## config.mk

```make
export PLATFORM = ihp-sg13g2
export DESIGN_NAME = l1_traffic_generator_flat
export DESIGN_NICKNAME = d
export VERILOG_FILES = /design/src/rtl/l1_traffic_generator_if.sv /design/src/rtl/l1_traffic_generator.sv /design/src/flat_wrapper.sv
export SDC_FILE = /design/constraint.sdc
export NUM_CORES = 1
export LEC_CHECK = 0
export BUFFER_PORTS_ARGS = -buffer_cell sg13g2_buf_2
export CORE_ASPECT_RATIO = 0.9
export CORE_MARGIN = 20
export CORE_UTILIZATION = 55
export CTS_BUF_LIST = sg13g2_buf_4 sg13g2_buf_8
export DETAILED_ROUTE_END_ITERATION = 8
export PLACE_DENSITY = 0.79
export SYNTH_ARGS = -nofsm -noshare
export SYNTH_HDL_FRONTEND = slang
export SYNTH_SLANG_ARGS = --single-unit
```

## constraint.sdc

```tcl
create_clock -name clk -period 5.6 [get_ports clk]
set_input_delay 1.4 -clock clk [delete_from_list [all_inputs] [get_ports clk]]
set_output_delay 1.4 -clock clk [all_outputs]
set_load 0.02 [all_outputs]
```

## src/rtl/l1_traffic_generator_if.sv

```systemverilog
// rtl/l1_traffic_generator_if.sv - L1 data-cache request/response bus between initiator and cache
interface l1_traffic_generator_if #(
    parameter int n = 32
);
    logic         L1_busy;
    logic [n-1:0] dmem_rdata;
    logic         load_control;
    logic         store_control;
    logic [n-1:0] dmem_wdata;
    logic [14:0]  address;

    // Initiator side: drives requests, observes stall and load data.
    modport master (
        input  L1_busy,
        input  dmem_rdata,
        output load_control,
        output store_control,
        output dmem_wdata,
        output address
    );

    // Cache side: observes requests, answers with stall and load data.
    modport slave (
        output L1_busy,
        output dmem_rdata,
        input  load_control,
        input  store_control,
        input  dmem_wdata,
        input  address
    );
endinterface

```

## src/rtl/l1_traffic_generator.sv

```systemverilog
// rtl/l1_traffic_generator.sv - self-checking store-then-load initiator for the L1 data-cache port
module l1_traffic_generator #(
    parameter int          n      = 32,
    parameter logic [14:0] BASE   = 15'h0000,
    parameter int          COUNT  = 64,
    parameter logic [14:0] STRIDE = 15'd1,
    parameter logic [n-1:0] SEED  = 32'hA5A5_0000,
    parameter int          GAP    = 0
) (
    input  logic                         clk,
    input  logic                         reset,
    l1_traffic_generator_if.master       bus,
    output logic                         program_done,
    output logic                         error,
    output logic [15:0]                  err_count,
    output logic [14:0]                  first_err_address
);

    typedef enum logic [2:0] {
        ST_IDLE,
        ST_STORE,
        ST_LOAD,
        ST_WAIT_GAP,
        ST_DONE
    } state_t;

    localparam logic [14:0]  IDX_LAST = 15'(COUNT - 1);
    localparam logic [31:0]  GAP_LAST = GAP - 1;
    localparam bit           HAS_GAP  = (GAP > 0);
    localparam logic [n-1:0] DATA_ONE = {{(n-1){1'b0}}, 1'b1};

    state_t       state, state_n;
    logic         loading, loading_n;
    logic [14:0]  idx, idx_n;
    logic [31:0]  gap_cnt, gap_n;
    logic [14:0]  addr_q, addr_n;
    logic [n-1:0] data_q, data_n;
    logic         store_q, store_n;
    logic         load_q, load_n;
    logic         done_q, done_n;
    logic         err_q, err_n;
    logic [15:0]  err_cnt_q, err_cnt_n;
    logic [14:0]  first_q, first_n;
    logic         advance;

    // State and every output are registers; async reset returns all of them to zero.
    always_ff @(posedge clk or posedge reset) begin
        if (reset) begin
            state     <= ST_IDLE;
            loading   <= 1'b0;
            idx       <= '0;
            gap_cnt   <= '0;
            addr_q    <= '0;
            data_q    <= '0;
            store_q   <= 1'b0;
            load_q    <= 1'b0;
            done_q    <= 1'b0;
            err_q     <= 1'b0;
            err_cnt_q <= '0;
            first_q   <= '0;
        end else begin
            state     <= state_n;
            loading   <= loading_n;
            idx       <= idx_n;
            gap_cnt   <= gap_n;
            addr_q    <= addr_n;
            data_q    <= data_n;
            store_q   <= store_n;
            load_q    <= load_n;
            done_q    <= done_n;
            err_q     <= err_n;
            err_cnt_q <= err_cnt_n;
            first_q   <= first_n;
        end
    end

    // Next-state: accept on !L1_busy, check load data, optionally idle GAP cycles, then step the index.
    always_comb begin
        state_n   = state;
        loading_n = loading;
        idx_n     = idx;
        gap_n     = gap_cnt;
        addr_n    = addr_q;
        data_n    = data_q;
        store_n   = store_q;
        load_n    = load_q;
        done_n    = done_q;
        err_n     = err_q;
        err_cnt_n = err_cnt_q;
        first_n   = first_q;
        advance   = 1'b0;

        case (state)
            ST_IDLE: begin
                state_n   = ST_STORE;
                loading_n = 1'b0;
                idx_n     = '0;
                addr_n    = BASE;
                data_n    = SEED;
                store_n   = 1'b1;
                load_n    = 1'b0;
            end
            ST_STORE, ST_LOAD: begin
                if (!bus.L1_busy) begin
                    store_n = 1'b0;
                    load_n  = 1'b0;
                    if (state == ST_LOAD && bus.dmem_rdata != data_q) begin
                        err_n = 1'b1;
                        if (err_cnt_q != 16'hFFFF) begin
                            err_cnt_n = err_cnt_q + 16'd1;
                        end
                        if (err_cnt_q == 16'd0) begin
                            first_n = addr_q;
                        end
                    end
                    if (HAS_GAP) begin
                        state_n = ST_WAIT_GAP;
                        gap_n   = '0;
                    end else begin
                        advance = 1'b1;
                    end
                end
            end
            ST_WAIT_GAP: begin
                if (gap_cnt == GAP_LAST) begin
                    advance = 1'b1;
                end else begin
                    gap_n = gap_cnt + 32'd1;
                end
            end
            ST_DONE: begin
                done_n = 1'b1;
            end
            default: begin
                state_n = ST_IDLE;
            end
        endcase

        // Present the following access, switch from stores to loads, or finish.
        if (advance) begin
            if (idx != IDX_LAST) begin
                idx_n  = idx + 15'd1;
                addr_n = addr_q + STRIDE;
                data_n = data_q + DATA_ONE;
                if (loading) begin
                    load_n  = 1'b1;
                    state_n = ST_LOAD;
                end else begin
                    store_n = 1'b1;
                    state_n = ST_STORE;
                end
            end else if (!loading) begin
                idx_n     = '0;
                addr_n    = BASE;
                data_n    = SEED;
                loading_n = 1'b1;
                load_n    = 1'b1;
                state_n   = ST_LOAD;
            end else begin
                state_n = ST_DONE;
            end
        end
    end

    assign bus.store_control  = store_q;
    assign bus.load_control   = load_q;
    assign bus.address        = addr_q;
    assign bus.dmem_wdata     = data_q;
    assign program_done       = done_q;
    assign error              = err_q;
    assign err_count          = err_cnt_q;
    assign first_err_address  = first_q;

endmodule

```

## src/flat_wrapper.sv

```systemverilog
// flat-port wrapper written by rule: the top's interface ports become plain ports
module l1_traffic_generator_flat 
#(
    parameter int          n      = 32,
    parameter logic [14:0] BASE   = 15'h0000,
    parameter int          COUNT  = 64,
    parameter logic [14:0] STRIDE = 15'd1,
    parameter logic [n-1:0] SEED  = 32'hA5A5_0000,
    parameter int          GAP    = 0
)
  (clk, reset, program_done, error, err_count, first_err_address, bus_L1_busy, bus_dmem_rdata, bus_load_control, bus_store_control, bus_dmem_wdata, bus_address);
  l1_traffic_generator_if #(.n(n)) bus_i ();
  input  logic clk;
  input  logic reset;
  output logic program_done;
  output logic error;
  output logic [15:0] err_count;
  output logic [14:0] first_err_address;
  input wire logic [$bits(bus_i.L1_busy)-1:0] bus_L1_busy;
  input wire logic [$bits(bus_i.dmem_rdata)-1:0] bus_dmem_rdata;
  output wire logic [$bits(bus_i.load_control)-1:0] bus_load_control;
  output wire logic [$bits(bus_i.store_control)-1:0] bus_store_control;
  output wire logic [$bits(bus_i.dmem_wdata)-1:0] bus_dmem_wdata;
  output wire logic [$bits(bus_i.address)-1:0] bus_address;
  assign bus_i.L1_busy = bus_L1_busy;
  assign bus_i.dmem_rdata = bus_dmem_rdata;
  assign bus_load_control = bus_i.load_control;
  assign bus_store_control = bus_i.store_control;
  assign bus_dmem_wdata = bus_i.dmem_wdata;
  assign bus_address = bus_i.address;
  l1_traffic_generator #(.n(n), .BASE(BASE), .COUNT(COUNT), .STRIDE(STRIDE), .SEED(SEED), .GAP(GAP)) u_core (.clk(clk), .reset(reset), .bus(bus_i), .program_done(program_done), .error(error), .err_count(err_count), .first_err_address(first_err_address));
endmodule
```

== Word level (Yosys, flattened, before mapping) ==
Index checks and enable logic that the tools add are counted.

* Output and inout bits: 82
* Register bits after elaboration: 133
* Input bits: 35

* Add/subtract/negate cells: 5
* Bitwise gates (word level): 2
* Equal/unequal tests: 9
* Muxes and demuxes: 35
* Reductions and logical operators: 9

{| class="wikitable"
|+ Operators by type and width
! operator !! count
|-
| $mux 32 || 4
|-
| $mux 15 || 8
|-
| $add 32x1->32 const B || 2
|-
| $eq 32x32->1 const B || 1
|-
| $ne 32x32->1 || 1
|-
| $add 15x1->15 const B || 2
|-
| $add 16x1->16 const B || 1
|-
| $logic_not 16->1 || 1
|-
| $ne 16x16->1 const B || 1
|-
| $mux 1 || 15
|-
| $ne 15x6->1 const B || 1
|-
| $mux 3 || 3
|-
| $reduce_and 4->1 || 2
|-
| $eq 3x2->1 const B || 2
|-
| $pmux 1 s2 || 3
|-
| $pmux 3 s2 || 1
|-
| $reduce_or 4->1 || 1
|-
| $eq 3x1->1 const B || 1
|-
| $eq 3x3->1 const B || 1
|-
| $logic_not 3->1 || 1
|-
| $reduce_and 3->1 || 1
|-
| $mux 2 || 1
|-
| $ne 2x1->1 const B || 1
|-
| $not 1->1 || 2
|-
| 3 further kinds || 3
|}

== Longest topological paths before layout ==
Gate-level depths: netlist (run 1).

* Depth after elaboration: 6
* Mapped depth: 10

== Worst setup path after synthesis (run 1) ==
Ideal clock, no wire load.

* Path type: input -> register
* From: input port bus_dmem_rdata[13]
* To: register u_core.first_q[1] (netlist: u_core.first_err_address[1])
* Path slack: 3113 ps
* Required time: 5480 ps
* Path buffers: 1
* Stages: 7
* Setup time: 120 ps
* Data arrival time: 2367 ps
* Cells stage by stage: xor2_1 nor4_1 nand4_1 nor2_2 nor3_2 buf_2 mux2_1

* Cells in the longest elaborated chain, start to end: 3

{| class="wikitable"
|+ Ends and longest elaborated chain
! item !! RTL line !! text
|-
| start: declaration || flat_wrapper.sv:20 || <nowiki>input wire logic [$bits(bus_i.dmem_rdata)-1:0] bus_dmem_rdata;</nowiki>
|-
| $ne 32x32->1 || l1_traffic_generator.sv:107 || <nowiki>if (state == ST_LOAD && bus.dmem_rdata != data_q) begin</nowiki>
|-
| $logic_and 1x1->1 || l1_traffic_generator.sv:107 ||
|-
| $reduce_and 4->1 (no source line) || -- ||
|-
| end signal: assignment || l1_traffic_generator.sv:73 || <nowiki>first_q <= first_n;</nowiki>
|-
| end: declaration || l1_traffic_generator.sv:43 || <nowiki>logic [14:0] first_q, first_n;</nowiki>
|}

No other way between the ends.
A chain may end at the register's enable or synchronous reset.

== Worst setup path in the final report (run 1) ==
* From: input port bus_L1_busy
* To: register u_core.data_q[22] (netlist: u_core.bus.dmem_wdata[22])

* Cells in the longest elaborated chain, start to end: 3

{| class="wikitable"
|+ Ends and longest elaborated chain
! item !! RTL line !! text
|-
| start: declaration || flat_wrapper.sv:19 || <nowiki>input wire logic [$bits(bus_i.L1_busy)-1:0] bus_L1_busy;</nowiki>
|-
| $mux 1 || l1_traffic_generator.sv:104 || <nowiki>if (!bus.L1_busy) begin</nowiki>
|-
| $pmux 1 s2 || l1_traffic_generator.sv:93 || <nowiki>case (state)</nowiki>
|-
| $mux 32 || l1_traffic_generator.sv:140 || <nowiki>if (advance) begin</nowiki>
|-
| named net u_core.data_n[22] || l1_traffic_generator.sv:37 || <nowiki>logic [n-1:0] data_q, data_n;</nowiki>
|-
| end signal: assignment || l1_traffic_generator.sv:67 || <nowiki>data_q <= data_n;</nowiki>
|-
| end: declaration || l1_traffic_generator.sv:37 ||
|}

The timed path passes the listed nets, and every way through them passes these cells.

==> impl_metrics.env, run 1 <==
export IMPL_holdBufCountCts=0
export IMPL_drt_iter0_markers=413
export IMPL_min_to="u_core.error$_DFFE_PP0P_"
export IMPL_crit_slowest_cell="buf_1"
export IMPL_startpoint_type="input pin"
export IMPL_insertedDiodeCount=0
export IMPL_fin_tns_setup_ns=0
export IMPL_ys_flop_type="dfrbpq_1"
export IMPL_drive_gt1_share_pct=19.6
export IMPL_nets=928
export IMPL_clkTransAtPathRegs_ns=0.02
export IMPL_rows=37
export IMPL_peakVddDrop_uv=2300
export IMPL_cap_violations=0
export IMPL_syn_cell_area_sq_um=13000
export IMPL_synth_cells=728
export IMPL_p_leak_uw=0.575
export IMPL_syn_nets=763
export IMPL_n_tap_cell=0
export IMPL_grt_pass1_vias=6172
export IMPL_crit_fanout=8
export IMPL_clockBufferDepth=3
export IMPL_grtUsagemetal4_pct=0.217
export IMPL_avgRoutedWirePerCell_microns=28.6
export IMPL_cts_sinks=133
export IMPL_worstPathRequired_ns=5.78
export IMPL_hold_start="u_core.error$_DFFE_PP0P_"
export IMPL_io_buffers=116
export IMPL_yosysWarnings=1
export IMPL_nFillCells=1052
export IMPL_postCtsSetupBuffers=0
export IMPL_ant_nets=0
export IMPL_die_h_microns=186
export IMPL_gr_usage_metal2_pct=22.9
export IMPL_routed_wl_microns=25600
export IMPL_clock_skew_ns=0.00580
export IMPL_cts_buffers=49
export IMPL_viasPerCell=6.69
export IMPL_max_freq_mhz=358
export IMPL_grt_max_degree=17
export IMPL_path_common_cell="buf_1"
export IMPL_hp_class="register to register"
export IMPL_final_cells=896
export IMPL_placedCellCount=842
export IMPL_max_slew_worst_pin_slew_ns=0.419
export IMPL_power_density_nw_per_um2=174
export IMPL_cts_htree_levels=5
export IMPL_synthTopCellsByCount="dfrbpq_1, xor2_1, nand2_1, o21ai_1, inv_1"
export IMPL_grt_pass1_wl_microns=40800
export IMPL_coreArea_sq_um=22600
export IMPL_area_growth_pct=15.3
export IMPL_post_route_period_util_pct=49.8
export IMPL_synth_top_cell_area_share_pct=50.0
export IMPL_firstDrtPassIters=5
export IMPL_relSlewSlack_pct=83.3
export IMPL_drv_fanout=1
export IMPL_antenna_found_initial=0
export IMPL_grt_busiest_layer="Metal2"
export IMPL_vias=5998
export IMPL_gr_total_overflow=0
export IMPL_setup_viol=0
export IMPL_critPathCaptureType="register"
export IMPL_hold_violations=0
export IMPL_root_buffer="buf_8"
export IMPL_routabilityCongestion=0.559
export IMPL_synth_top_cell_by_area="dfrbpq_1"
export IMPL_cts_tree="built"
export IMPL_synth_area_leaders="dfrbpq_1, xor2_1, mux2_1"
export IMPL_r2r_cells=9
export IMPL_violations="fanout limit"
export IMPL_hpwlAfterDp_microns=19400
export IMPL_run_status="finished, violations left"
export IMPL_crit_arrival_ns=2.97
export IMPL_crit_chain="buf_2 -> nor2_1 -> nand2_1 -> buf_1 -> a22oi_1 -> and2_1 -> buf_1 -> buf_1 -> buf_1 -> a21o_1 -> a21o_1"
export IMPL_multi_input_area_sq_um=5730
export IMPL_reg2reg_slack_ns=3.50
export IMPL_ff_latch_area_sq_um=6520
export IMPL_worstSkewPairLatency_ns=0.30
export IMPL_reg2reg_to="u_core.bus.dmem_wdata[22]$_DFF_PP0_"
export IMPL_synth_seq_cells=133
export IMPL_fin_crit_ns=2.79
export IMPL_cts_resized=0
export IMPL_yosysSeqAreaShare_pct=50.0
export IMPL_rsz0062_at_grt="no"
export IMPL_crit_type="input pin to register"
export IMPL_dieArea_sq_um=37600
export IMPL_start_util_pct=57.6
export IMPL_min_path_cells=1
export IMPL_ys_types=33
export IMPL_avgSynthCellArea_sq_um=17.9
export IMPL_die_x_microns=202
export IMPL_yosysMostFrequentCell="dfrbpq_1"
export IMPL_r2r_start="u_core.state[0]$_DFFE_PP0P_"
export IMPL_drc=0
export IMPL_metal3_usage_pct=14.5
export IMPL_maxSlewViolCount=0
export IMPL_crit_path_max_incr_delay_ns=0.19
export IMPL_num_io_pins=117
export IMPL_grt_usage_pct=9.12
-- critical path: cells and delay by family --
family          cells  cell delay, ns
compound gates      3            0.38
buf+inv             5            0.79
simple gates        3            0.40
-- worst max-delay path by stage --
| stage | startpoint | endpoint | depth (start not counted) |
|---|---|---|---|
| 6_report | bus_L1_busy | u_core.bus.dmem_wdata[22]$_DFF_PP0_ | 11 |
| 5_1_grt | bus_L1_busy | u_core.bus.dmem_wdata[22]$_DFF_PP0_ | 11 |
| 4_1_cts | bus_L1_busy | u_core.bus.dmem_wdata[22]$_DFF_PP0_ | 11 |
| 3_5_place_dp | bus_L1_busy | u_core.bus.dmem_wdata[22]$_DFF_PP0_ | 11 |
| 3_3_place_gp | bus_dmem_rdata[18] | u_core.first_err_address[1]$_DFFE_PP0P_ | 8 |
| 2_1_floorplan | reset | u_core.bus.address[0]$_DFF_PP0_ | 1 |
-- power breakdown --
group          internal, uW  switching (uW)
sequential             1340            40.3
clock                   641             308
combinational          98.1             180
total                  2080             528
-- metal layers --
| layer | vias to the layer above | part of all wire, % | wire (microns) |
|---|---|---|---|
| Metal1 | 3009 | - | - |
| Metal5 | - | 0 | 0 |
| Metal4 | 0 | 3.3 | 844 |
| Metal3 | 191 | 44 | 11300 |
| Metal2 | 2798 | 53 | 13500 |
-- cell families (layout without fill, tap and decap cells) --
family | after synthesis | in the layout | synth area share [%]
AO/OA/AOI/OAI | 114 | 114 | 9.17
AND/OR/NAND/NOR | 280 | 280 | 21.0
multiplexers | 35 | 35 | 4.88
buffers and inverters | 86 | 254 | 5.99
XOR/XNOR | 80 | 80 | 8.92
flip-flops | 133 | 133 | 50.0
-- registers in the layout (all words and copies together) (netlist names), 3 cells and up --
signal                    cells
u_core.bus.dmem_wdata        32
u_core.gap_cnt               32
u_core.err_count             16
u_core.bus.address           15
u_core.first_err_address     15
u_core.idx                   15
u_core.state                  3
-- placed cells by master, fill, tap and decap left out, types with 19 or more instances in the layout --
cell type,netlist,routed
mux2_1,35,35
buf_2,7,116
nand2_1,50,50
a21o_1,34,34
buf_1,23,46
nor4_1,25,25
dfrbpq_1,133,133
o21ai_1,47,47
inv_1,38,43
xnor2_1,25,25
buf_8,9,49
nor3_1,34,34
nand4_1,36,36
nand3_1,31,31
xor2_1,55,55
and2_1,19,19
nor2_1,35,35
a21oi_1,23,23
-- stage by stage --
stage	util [%]	instance area [sq um]	hold WS [ns]	setup WS, ns	total power (uW)
final	66.4	15000	0.277	2.81	2610
after global routing	66.4	15000	0.285	2.71	2700
after CTS	66.4	15000	0.281	2.88	2620
after detailed placement	61.2	13800	0.270	2.58	1670
after global placement	61.2	13800	0.269	2.63	1660
after floorplan	-	13000	0.256	1.72	1620
-- layout make-up --
type                            count  area share (%)
Timing Repair Buffer              162            9.23
Clock inverter                      5           0.181
Multi-Input combinational cell    509            38.1
Inverter                           38            1.38
Sequential cell                   133            43.4
Clock buffer                       49            7.70
No activity file was read; power rests on OpenSTA's default activity.
==> run 2, diff against run 1 <==
Clock period 5.6 ns to 2.8 ns, I/O delays scaled along.
==> run 2 against run 1 <==
The run still ends with fanout limit unresolved. Register-to-register slack got worse by 2.8 ns. Worst hold slack improved by 0.00093 ns. Global-route usage increased by 0.057 points. Utilization increased by 0.11 points. Cell count increased by 0.33%. Final area increased by 0.17%. Clock skew increased by 0.0072 ns. Sequential power increased by 99%. First-iteration DRC count decreased by 12%. Clock-buffer cell count unchanged. Sequential share of layout area decreased by 0.073 points. Critical path type is now register to register. Largest cell class unchanged. Largest power group unchanged.
==> impl_metrics.env, run 2 (same netlist as run 1, synthesis figures left out) <==
export IMPL_maxSlewViolCount=0
export IMPL_crit_slowest_cell="or4_1"
export IMPL_clockBufferDepth=3
export IMPL_rows=37
export IMPL_viasPerCell=6.69
export IMPL_routabilityCongestion=0.559
export IMPL_run_status="finished, violations left"
export IMPL_path_common_cell="buf_1"
export IMPL_fin_tns_setup_ns=0
export IMPL_clock_power_share_pct=36.3
export IMPL_peakVddDrop_uv=4980
export IMPL_drive_gt1_share_pct=19.8
export IMPL_root_buffer="buf_8"
export IMPL_gr_usage_metal2_pct=23.7
export IMPL_drv_fanout=1
export IMPL_placed_area_sq_um=13900
export IMPL_die_h_microns=186
export IMPL_final_area_sq_um=15000
export IMPL_grt_usage_pct=9.17
export IMPL_avgRoutedWirePerCell_microns=28.9
export IMPL_p_switching_uw=1060
export IMPL_relSlewSlack_pct=82.0
export IMPL_cap_violations=0
export IMPL_post_route_period_util_pct=75.0
export IMPL_gr_total_overflow=0
export IMPL_worstSkewPairLatency_ns=0.31
export IMPL_grtUsagemetal4_pct=0.0482
export IMPL_crit_fanout=8
export IMPL_crit_path_max_incr_delay_ns=0.31
export IMPL_cts_htree_levels=5
export IMPL_cts_resized=0
export IMPL_holdBufCountCts=0
export IMPL_p_leak_uw=0.577
export IMPL_total_power_uw=5230
export IMPL_setup_viol=0
export IMPL_worstPathRequired_ns=2.99
export IMPL_ff_latch_area_sq_um=6520
export IMPL_rsz0062_at_grt="no"
export IMPL_drt_iter0_markers=363
export IMPL_coreArea_sq_um=22600
export IMPL_fin_crit_ns=2.10
export IMPL_crit_arrival_ns=2.29
export IMPL_cts_tree="built"
export IMPL_num_io_pins=117
export IMPL_critPathCaptureType="register"
export IMPL_start_util_pct=57.6
export IMPL_clock_skew_ns=0.0130
export IMPL_drc=0
export IMPL_max_slew_worst_pin_slew_ns=0.452
export IMPL_hpwlAfterDp_microns=19200
export IMPL_nFillCells=1036
export IMPL_ant_nets=0
export IMPL_firstDrtPassIters=5
export IMPL_metal3_usage_pct=14.1
export IMPL_layout_common_cells="dfrbpq_1, buf_2, xor2_1"
export IMPL_clkTransAtPathRegs_ns=0.02
export IMPL_grt_busiest_layer="Metal2"
export IMPL_utilization_pct=66.5
export IMPL_violations="fanout limit"
export IMPL_routed_wl_microns=26000
export IMPL_grt_pass1_vias=6054
export IMPL_io_buffers=116
export IMPL_cts_sinks=133
export IMPL_nets=931
export IMPL_grt_max_degree=17
export IMPL_antenna_found_initial=0
export IMPL_crit_type="register to register"
export IMPL_insertedDiodeCount=0
export IMPL_crit_chain="nand4_1 -> or4_1 -> o21ai_1 -> nand2_1 -> buf_1 -> buf_1 -> nor3_1 -> a21o_1"
export IMPL_hp_class="register to register"
export IMPL_pwr_share_seq_pct=52.9
export IMPL_die_x_microns=202
export IMPL_vias=6016
export IMPL_power_density_nw_per_um2=348
export IMPL_dieArea_sq_um=37600
export IMPL_final_common_cell="dfrbpq_1"
export IMPL_swShare_pct=20.2
export IMPL_p_int_uw=4170
export IMPL_startpoint_type="register"
export IMPL_multi_input_area_sq_um=5730
export IMPL_max_freq_mhz=476
export IMPL_area_growth_pct=15.5
export IMPL_n_tap_cell=0
export IMPL_hold_violations=0
export IMPL_grt_pass1_wl_microns=40600
export IMPL_cts_buffers=49
export IMPL_postCtsSetupBuffers=0
export IMPL_pwr_share_comb_pct=10.7
[run 2: changes by cell type in the layout (fill, tap and decap cells not counted), sizes merged]
cell and change:
buf +3
[run 2: worst max-delay path, delay by kind of cell (launching register included)]
family	cells	cell delay (ns)
AO/OA/AOI/OAI	2	0.31
AND/OR/NAND/NOR	4	1.07
flip-flops	1	0.21
buffers and inverters	2	0.40
[run 2: layout make-up]
class	instances	share of cell area (%)
clock buffer	49	7.68
clock inverter	5	0.181
inverter	38	1.39
multi-input combinational	509	38.1
sequential	133	43.3
timing repair buffer	165	9.37
[run 2: power by group through the flow]
stage	clock network (uW)	logic (uW)	registers [uW]
after floorplan	0	434	2790
after global placement	0	534	2780
after detailed placement	0	553	2790
after CTS	1910	555	2770
after global routing	2000	619	2780
final	1900	562	2770
[run 2: stage by stage]
step	worst slack, ns	hold slack [ns]	cells
2_1_floorplan	0.730	0.256	728
3_3_place_gp	0.506	0.268	845
3_5_place_dp	0.458	0.266	845
5_1_grt	0.582	0.283	899
4_1_cts	0.735	0.282	899
6_report	0.700	0.278	899
[run 2: path summary, 6_finish.rpt]
path,start,endpoint,slack (ns),cells after the start
worst max-delay path,u_core.gap_cnt[3]$_DFFE_PP0P_,u_core.bus.address[5]$_DFF_PP0_,0.70,8
worst min-delay path,u_core.gap_cnt[16]$_DFFE_PP0P_,u_core.gap_cnt[16]$_DFFE_PP0P_,0.28,1
worst max register to register,u_core.gap_cnt[3]$_DFFE_PP0P_,u_core.bus.address[5]$_DFF_PP0_,0.70,8
worst min register to register,u_core.gap_cnt[16]$_DFFE_PP0P_,u_core.gap_cnt[16]$_DFFE_PP0P_,0.28,1
max in group asynchronous,reset,u_core.gap_cnt[7]$_DFFE_PP0P_,1.41,5
min in group asynchronous,reset,u_core.idx[11]$_DFF_PP0_,0.68,2
[run 2: per-layer routing]
| layer | wire length, microns | share of wire [%] |
|---|---|---|
| Metal2 | 13700 | 53 |
| Metal3 | 11300 | 44 |
| Metal5 | 0 | 0 |
| Metal4 | 892 | 3.4 |
